### config.mk
export PLATFORM = asap7
export DESIGN_NAME = rf_wr_arbiter
export DESIGN_NICKNAME = d
export VERILOG_FILES = /design/src/rtl/rf_wr_arbiter.sv
export SDC_FILE = /design/constraint.sdc
export NUM_CORES = 1
export LEC_CHECK = 0
export BUFFER_PORTS_ARGS = -buffer_cell BUFx4_ASAP7_75t_R
export CELL_PAD_IN_SITES_DETAIL_PLACEMENT = 0
export CELL_PAD_IN_SITES_GLOBAL_PLACEMENT = 1
export CORE_MARGIN = 1.5
export CORE_UTILIZATION = 41
export CORNER = WC
export CTS_CLUSTER_DIAMETER = 30
export DETAILED_ROUTE_END_ITERATION = 7
export GPL_TIMING_DRIVEN = 0
export PLACE_DENSITY_LB_ADDON = 0.1
export SLEW_MARGIN = 10
export SYNTH_ARGS = -nofsm -noshare
export SYNTH_HDL_FRONTEND = slang
export SYNTH_SLANG_ARGS = --single-unit
### constraint.sdc
# times in ps, capacitances in fF
create_clock -name clk -period 1050 [get_ports clk]
set_clock_uncertainty 15 [all_clocks]
set_input_delay 315 -clock clk [delete_from_list [all_inputs] [get_ports clk]]
set_output_delay 315 -clock clk [all_outputs]
set_load 2 [all_outputs]
### src/rtl/rf_wr_arbiter.sv
// Register-file write-port arbiter: WB stage vs buffered multi-cycle results.
// WB normally wins; a starved FIFO head steals the port for one cycle.
module rf_wr_arbiter #(
    parameter int STARVE_LIMIT = 4,
    parameter int DEPTH        = 2
) (
    input  logic        clk,
    input  logic        n_rst,
    input  logic        wb_werf,
    input  logic [4:0]  wb_wa,
    input  logic [31:0] wb_wd,
    input  logic        mc_valid,
    input  logic [4:0]  mc_wa,
    input  logic [31:0] mc_wd,
    output logic        mc_ready,
    output logic        rf_we,
    output logic [4:0]  rf_wa,
    output logic [31:0] rf_wd,
    output logic        wb_stall,
    output logic [31:0] pend_mask
);

    localparam int PW = (DEPTH > 1) ? $clog2(DEPTH) : 1;
    localparam int CW = $clog2(DEPTH + 1);
    localparam int SW = $clog2(STARVE_LIMIT + 1);

    typedef enum logic [1:0] {IDLE, DRAIN, STEAL} state_t;

    state_t          state_q, state_d;
    logic [DEPTH-1:0] vld_q, vld_d;
    logic [4:0]      wa_q [DEPTH];
    logic [4:0]      wa_d [DEPTH];
    logic [31:0]     wd_q [DEPTH];
    logic [31:0]     wd_d [DEPTH];
    logic [PW-1:0]   hd_q, hd_d, tl_q, tl_d;
    logic [CW-1:0]   cnt_q, cnt_d;
    logic [SW-1:0]   starve_q, starve_d;
    logic [31:0]     pend_q, pend_d;

    logic        hd_any, hd_v, wb_ok, push, pop;
    logic        g_we;
    logic [4:0]  g_wa;
    logic [31:0] g_wd;

    function automatic logic [PW-1:0] inc(input logic [PW-1:0] p);
        return (p == PW'(DEPTH - 1)) ? '0 : p + PW'(1);
    endfunction

    // Port grant, kill/pop/push bookkeeping, starvation and next state.
    always_comb begin
        mc_ready = (cnt_q < CW'(DEPTH));
        hd_any   = (cnt_q != '0);
        hd_v     = hd_any && vld_q[hd_q];
        wb_ok    = wb_werf && (wb_wa != 5'd31) && (state_q != STEAL);
        push     = mc_valid && mc_ready && (mc_wa != 5'd31);
        pop      = 1'b0;
        g_we     = 1'b0;
        g_wa     = '0;
        g_wd     = '0;

        if (state_q == STEAL) begin
            pop = hd_any;
            if (hd_v) begin
                g_we = 1'b1;
                g_wa = wa_q[hd_q];
                g_wd = wd_q[hd_q];
            end
        end else if (wb_ok) begin
            g_we = 1'b1;
            g_wa = wb_wa;
            g_wd = wb_wd;
            pop  = hd_any && !hd_v;
        end else if (hd_any) begin
            pop = 1'b1;
            if (hd_v) begin
                g_we = 1'b1;
                g_wa = wa_q[hd_q];
                g_wd = wd_q[hd_q];
            end
        end

        vld_d = vld_q;
        wa_d  = wa_q;
        wd_d  = wd_q;
        hd_d  = hd_q;
        tl_d  = tl_q;
        for (int i = 0; i < DEPTH; i++) begin
            if (wb_ok && (wa_q[i] == wb_wa)) vld_d[i] = 1'b0;
        end
        if (pop) begin
            vld_d[hd_q] = 1'b0;
            hd_d        = inc(hd_q);
        end
        if (push) begin
            vld_d[tl_q] = 1'b1;
            wa_d[tl_q]  = mc_wa;
            wd_d[tl_q]  = mc_wd;
        end
        if (mc_valid && mc_ready) tl_d = push ? inc(tl_q) : tl_q;
        cnt_d = cnt_q + CW'(push) - CW'(pop);

        starve_d = (hd_v && !pop) ? starve_q + SW'(1) : '0;

        if ((state_q != STEAL) && (starve_d >= SW'(STARVE_LIMIT)))
            state_d = STEAL;
        else if (cnt_d != '0)
            state_d = DRAIN;
        else
            state_d = IDLE;

        pend_d = '0;
        for (int i = 0; i < DEPTH; i++) begin
            if (vld_d[i]) pend_d[wa_d[i]] = 1'b1;
        end
    end

    // Drive the write port; forced quiet while reset is held.
    always_comb begin
        rf_we     = g_we && n_rst;
        rf_wa     = rf_we ? g_wa : 5'd0;
        rf_wd     = rf_we ? g_wd : 32'd0;
        wb_stall  = (state_q == STEAL);
        pend_mask = pend_q;
    end

    // State registers.
    always_ff @(posedge clk or negedge n_rst) begin
        if (!n_rst) begin
            state_q  <= IDLE;
            vld_q    <= '0;
            hd_q     <= '0;
            tl_q     <= '0;
            cnt_q    <= '0;
            starve_q <= '0;
            pend_q   <= '0;
            for (int i = 0; i < DEPTH; i++) begin
                wa_q[i] <= '0;
                wd_q[i] <= '0;
            end
        end else begin
            state_q  <= state_d;
            vld_q    <= vld_d;
            hd_q     <= hd_d;
            tl_q     <= tl_d;
            cnt_q    <= cnt_d;
            starve_q <= starve_d;
            pend_q   <= pend_d;
            for (int i = 0; i < DEPTH; i++) begin
                wa_q[i] <= wa_d[i];
                wd_q[i] <= wd_d[i];
            end
        end
    end

endmodule

Word level (Yosys, flattened, before mapping) --
Index checks and enable logic that the tools add are counted.
Storage, ports and cells: logic and storage cells 113, flip-flop bits (word level) 117, output and inout port bits 72, input port bits 78
Cells by class: magnitude comparators 13, bitwise logic cells 6, equality and inequality tests 6, multiplexer cells 51, reductions and logical operators 21, add/sub/neg operators 5
Operators by type and width (number):
- 2-to-1 mux 32 bit | 11
- bitwise mux 64 bit | 1
- 2-to-1 mux 5 bit | 9
- demux 32 bit (select 1 bit) | 1
- OR 32 bit | 1
- 2-to-1 mux 1 bit | 18
- logical AND 1 bit | 16
- < comparator 5 x 6 -> 1 bit, second input constant | 2
- bitwise mux 10 bit | 1
- demux 1 bit (select 5 bit) | 2
- equality test 5 bit | 2
- >= comparator 5 x 1 -> 1 bit, second input constant | 2
- 2-to-1 mux 10 bit | 1
- != test 5 bit, second input constant | 2
- 2-to-1 mux 2 bit | 3
- demux 5 bit (select 1 bit) | 1
- >= comparator 2 bit, second input constant | 2
- < comparator 1 x 2 -> 1 bit, second input constant | 2
- NOT 1 -> 2 bit | 2
- nonzero test 2 bit | 2
- adder 3 x 1 -> 3 bit, second input constant | 1
- >= comparator 3 bit, second input constant | 1
- 2-to-1 mux 3 bit | 1
- adder 1 bit, second input constant | 2
- other kinds (13) | 16

Depth between registers and ports, before layout --
word-level depth 14, gate-level depth with buffers 10, gate-level depth less buffers 7

Least setup slack after synthesis --
No wires, ideal clock.
kind input to output, start in wb_wa[4], end out rf_wd[10], path buffers 2, arrival time 612.6 ps, cell stages on the path 7, setup slack 107.4 ps, data required time 720.0 ps, cell sequence AND4x1 > AO221x1 > BUFx2 > BUFx2 > AND3x1 > AO21x1 > AND2x2
On the way: longest elaborated chain between the ends 7, elaborated cells between the ends (all ways) 9, those cells by class eq/ne: 1; mux: 5; reduce/logical: 3
RTL lines:
- from (decl) | line 10 | input logic [4:0] wb_wa,
- != test 5 bit * | line 54 | wb_ok = wb_werf && (wb_wa != 5'd31) && (state_q != STEAL);
- logical AND 1 bit * (2 in a row) | line 54
- 2-to-1 mux 1 bit | line 68 | end else if (wb_ok) begin
- 2-to-1 mux 1 bit | line 61 | if (state_q == STEAL) begin
- logical AND 1 bit | line 119 | rf_we = g_we && n_rst;
- 2-to-1 mux 32 bit * | line 121 | rf_wd = rf_we ? g_wd : 32'd0;
- to (decl) | line 18 | output logic [31:0] rf_wd,
Mark *: on every way between the ends. The rest lies on a longest branch, timed or not.

Worst setup path after layout --
start in wb_wa[4], end out rf_wd[15]
The elaborated chain is that of the path after synthesis.

==> implementation parameters <==
Parameter                              Value

Outcome
  Outcome ... completed

Logic synthesis
  Post-synthesis sequential element count ... around 120
  Mean instance size in the synthesized netlist ... roughly 0.14 um2
  Cell count after synthesis ... ~720
  Fraction of registers with async set or reset after synthesis ... 100%
  Top cells by area, synth ... DFFASRHQNx1 (45%), AO21x1 (9.9%), AND2x2 (6.9%)
  Top cell type by total area after synthesis ... DFFASRHQNx1
  Summed instance area of the synthesized netlist ... 98.4 um2
  Most frequently used flop master after synthesis ... DFFASRHQNx1
  Share of the yosys chip area belonging to registers ... ~45%
  Number of warnings reported in the yosys synthesis log ... 1
  Number of distinct standard cells referenced by the synthesized netlist ... between 40 and 50
  Fraction of post-synthesis cell area in the top cell type by area ... roughly 45%

Clock tree
  Clock tree buffer depth ... 2
  CTS buffer count ... 17
  CTS root buf ... BUFx4
  Clk Latency, worst-skew pair ... roughly 120 ps
  # H-tree levels ... 4
  TritonCTS clock tree ... done
  Clock-pin slew of the registers on the worst-case setup and hold paths ... 21 ps
  Number of sinks on the clock net ... between 100 and 150

Power and ir drop
  Logic gate share of total power ... just over 50%
  Pwr per Cell Area ... between 4000 and 5000 nW/um2
  Static leakage ... 1490 nW
  Portion of total power attributed to sequential cells ... approximately 29%
  Clock Power Share ... around a fifth
  Internal power of the cells ... around 390 uW
  Switching pwr ... 226 uW
  Switching part of the total power ... approximately 37%
  Peak supply drop ... between 1000 and 1500 uV
  Final Total Pwr ... slightly above 600 uW

Place
  Placer congestion estimate ... 0.562
  Port buffer count ... 149
  Placed cell areas ... 123 um2
  Final HPWL DP ... 1770 um

Finish
  Fraction of final layout cells with drive strength greater than 1 ... around 42%
  Most common library cell in the layout ignoring fill and taps ... BUFx4
  Antenna cells ... 0
  Layout-stage area growth over the synthesis result ... 30.3%
  Net count reported at finish ... approximately 1100
  Commonest non-fill, non-tap cells in the layout ... BUFx4 (149), DFFASRHQNx1 (116), TIEHIx1 (116), AO21x1 (111), AND2x2 (78)
  Area of all placed cells without fillers ... approximately 130 um2
  Fill cell total of the finished layout ... 1397
  Final core utilization ... around 55%

Critical path
  Kind of end point of the critical path ... output pin
  Maximum fanout count along the critical path ... 10
  Data arrival time of the critical path ... approximately 710 ps
  Class of the most critical setup path ... in2out
  Element type at the critical path start ... primary input
  RR Startpoint ... starve_q[2]$_DFF_PN0_
  Crit path from ... wb_wa[4]
  Required time of the critical path ... 720 ps

STA
  Highest attainable clock frequency ... around 970 MHz
  Number of failing hold endpoints at the final stage ... 0
  Count of endpoints failing setup in the final report ... 0
  Worst hold slack ... 86.5 ps
  Post-route minimum period ... approximately 1000 ps
  Final setup TNS ... 0 ps
  RSZ-0062 raised after global routing ... false
  Final period util ... a little over nine tenths
  Worst slew margin ... about two thirds
  Transition at the pin with the smallest max-transition slack ... approximately 110 ps
  Max-slew violation count ... 0

Global route
  Largest net degree at the start of global routing ... 49
  Total gr overflow ... 0
  Overall track demand over capacity in global routing ... approximately 8.4%
  First-pass GRT wire length ... approximately 3600 um
  Number of global-route vias before repair ... roughly 6700

Floorplan
  Top-Level Pins ... 150
  Area of the core ... between 200 and 250 um2
  DIE HEIGHT ... around 18 um
  Overall die width ... ~18 um
  Overall die area ... 342 um2
  Starting utilization of the core area ... 42.1%
  Standard-cell rows ... 56

Detailed routing
  Per-cell via count in the routed design ... between 6 and 7
  Total wire length ... about 2400 um
  Number of iterations in the first detailed-routing pass ... 4
  Total number of vias ... 7310
  DR iter-0 viols ... around 130
  DRC violation count after routing ... 0
  Post-route antenna net violation count ... 0
  Wirelength per Cell ... 2.12 um

Job
  # Max-Cap Violations ... 0

Min path
  Classification of the worst-slack hold path ... reg2reg
  Origin of the worst min-delay path ... wd_q[54]$_DFFE_PN0P_
critical path, cell delays in order:
cell and delay [ps]:
BUFx4 34, AND4x1 55, AO221x1 56, BUFx3 50
BUFx3 51, AND3x1 48, AO21x1 26, AND2x2 29
BUFx4 35
path summary, 6_finish.rpt:
path,to,slack (ps),cells past startpoint
worst min-delay path,wd_q[54]$_DFFE_PN0P_,87,2
worst max-delay path,rf_wd[15],14,9
min in group asynchronous,wd_q[27]$_DFFE_PN0P_,168,1
max in group asynchronous,wd_q[6]$_DFFE_PN0P_,686,3
worst max register to register,pend_mask[0]$_DFF_PN0_,509,8
worst min register to register,wd_q[54]$_DFFE_PN0P_,87,2
state kept, by name, summed over array words and instances, names as in the netlist:
register   flops
cnt_q          2
hd_q           1
pend_mask     32
starve_q       3
state_q        1
tl_q           1
vld_q          2
wa_q          10
wd_q          64
kinds of logic after synthesis:
family / after synthesis / synth area share [%]
other: 1 / 0.0445
AND/OR/NAND/NOR: 253 / 23.7
AO/OA/AOI/OAI: 204 / 21.4
XOR/XNOR: 13 / 2.12
flip-flops: 116 / 44.7
buffers and inverters: 131 / 8.02
final cells by class:
type | count | area (um2) | share of cell area, %
clock inverters | 5 | 0.408 | 0.318
tie cells | 116 | 5.07 | 3.96
plain buffers | 52 | 4.32 | 3.37
inverters | 79 | 3.63 | 2.83
flip-flops and latches | 116 | 44.0 | 34.3
repair buffers | 152 | 16.2 | 12.6
clock buffers | 27 | 4.86 | 3.79
multi-input cells | 470 | 46.5 | 36.2
well taps | 112 | 3.27 | 2.55
cell usage after synthesis (all sizes together), types with 2 or more instances:
cell type  count
DFFASRHQN    116
AO21         115
AND2          81
INV           79
BUF           52
AND3          50
NOR2          47
NAND2         46
OA21          37
AO22          25
XOR2          11
OR2           10
OR3            9
AO32           7
OAI21          6
AOI21          5
OA211          4
AND4           3
AND5           3
NOR3           2
OA31           2
XNOR2          2
per-layer routing:
| layer | global-route usage (%) | wire length [um] |
|---|---|---|
| M2 | 18.9 | 941 |
| M3 | 16.5 | 1150 |
| M4 | 3.10 | 200 |
| M5 | 2.97 | 105 |
| M6 | 0 | 0 |
| M7 | 0 | 0 |
what timing repair did:
item,CTS,global route
gates cloned,0,0
pin swaps,1,0
hold buffers,0,0
endpoints found under the setup margin,20,4
endpoints found under the hold margin,0,0
resized for setup,3,1
setup buffers,1,0
through the flow:
step / setup WS [ps] / cells
final: 13.8 / 1129
after floorplan: 107 / 833
after CTS: 7.58 / 1129
after detailed placement: -13.1 / 1096
after global placement: -61.2 / 1094
after global routing: 9.90 / 1129
power groups by stage:
| stage | registers [mW] | clock network [mW] | logic [mW] |
|---|---|---|---|
| after CTS | 0.182 | 0.119 | 0.319 |
| final | 0.182 | 0.118 | 0.318 |
| after floorplan | 0.181 | 0 | 0.254 |
| after detailed placement | 0.184 | 0 | 0.318 |
| after global routing | 0.185 | 0.124 | 0.334 |
| after global placement | 0.184 | 0 | 0.317 |
(Power assumes the default switching activity.)
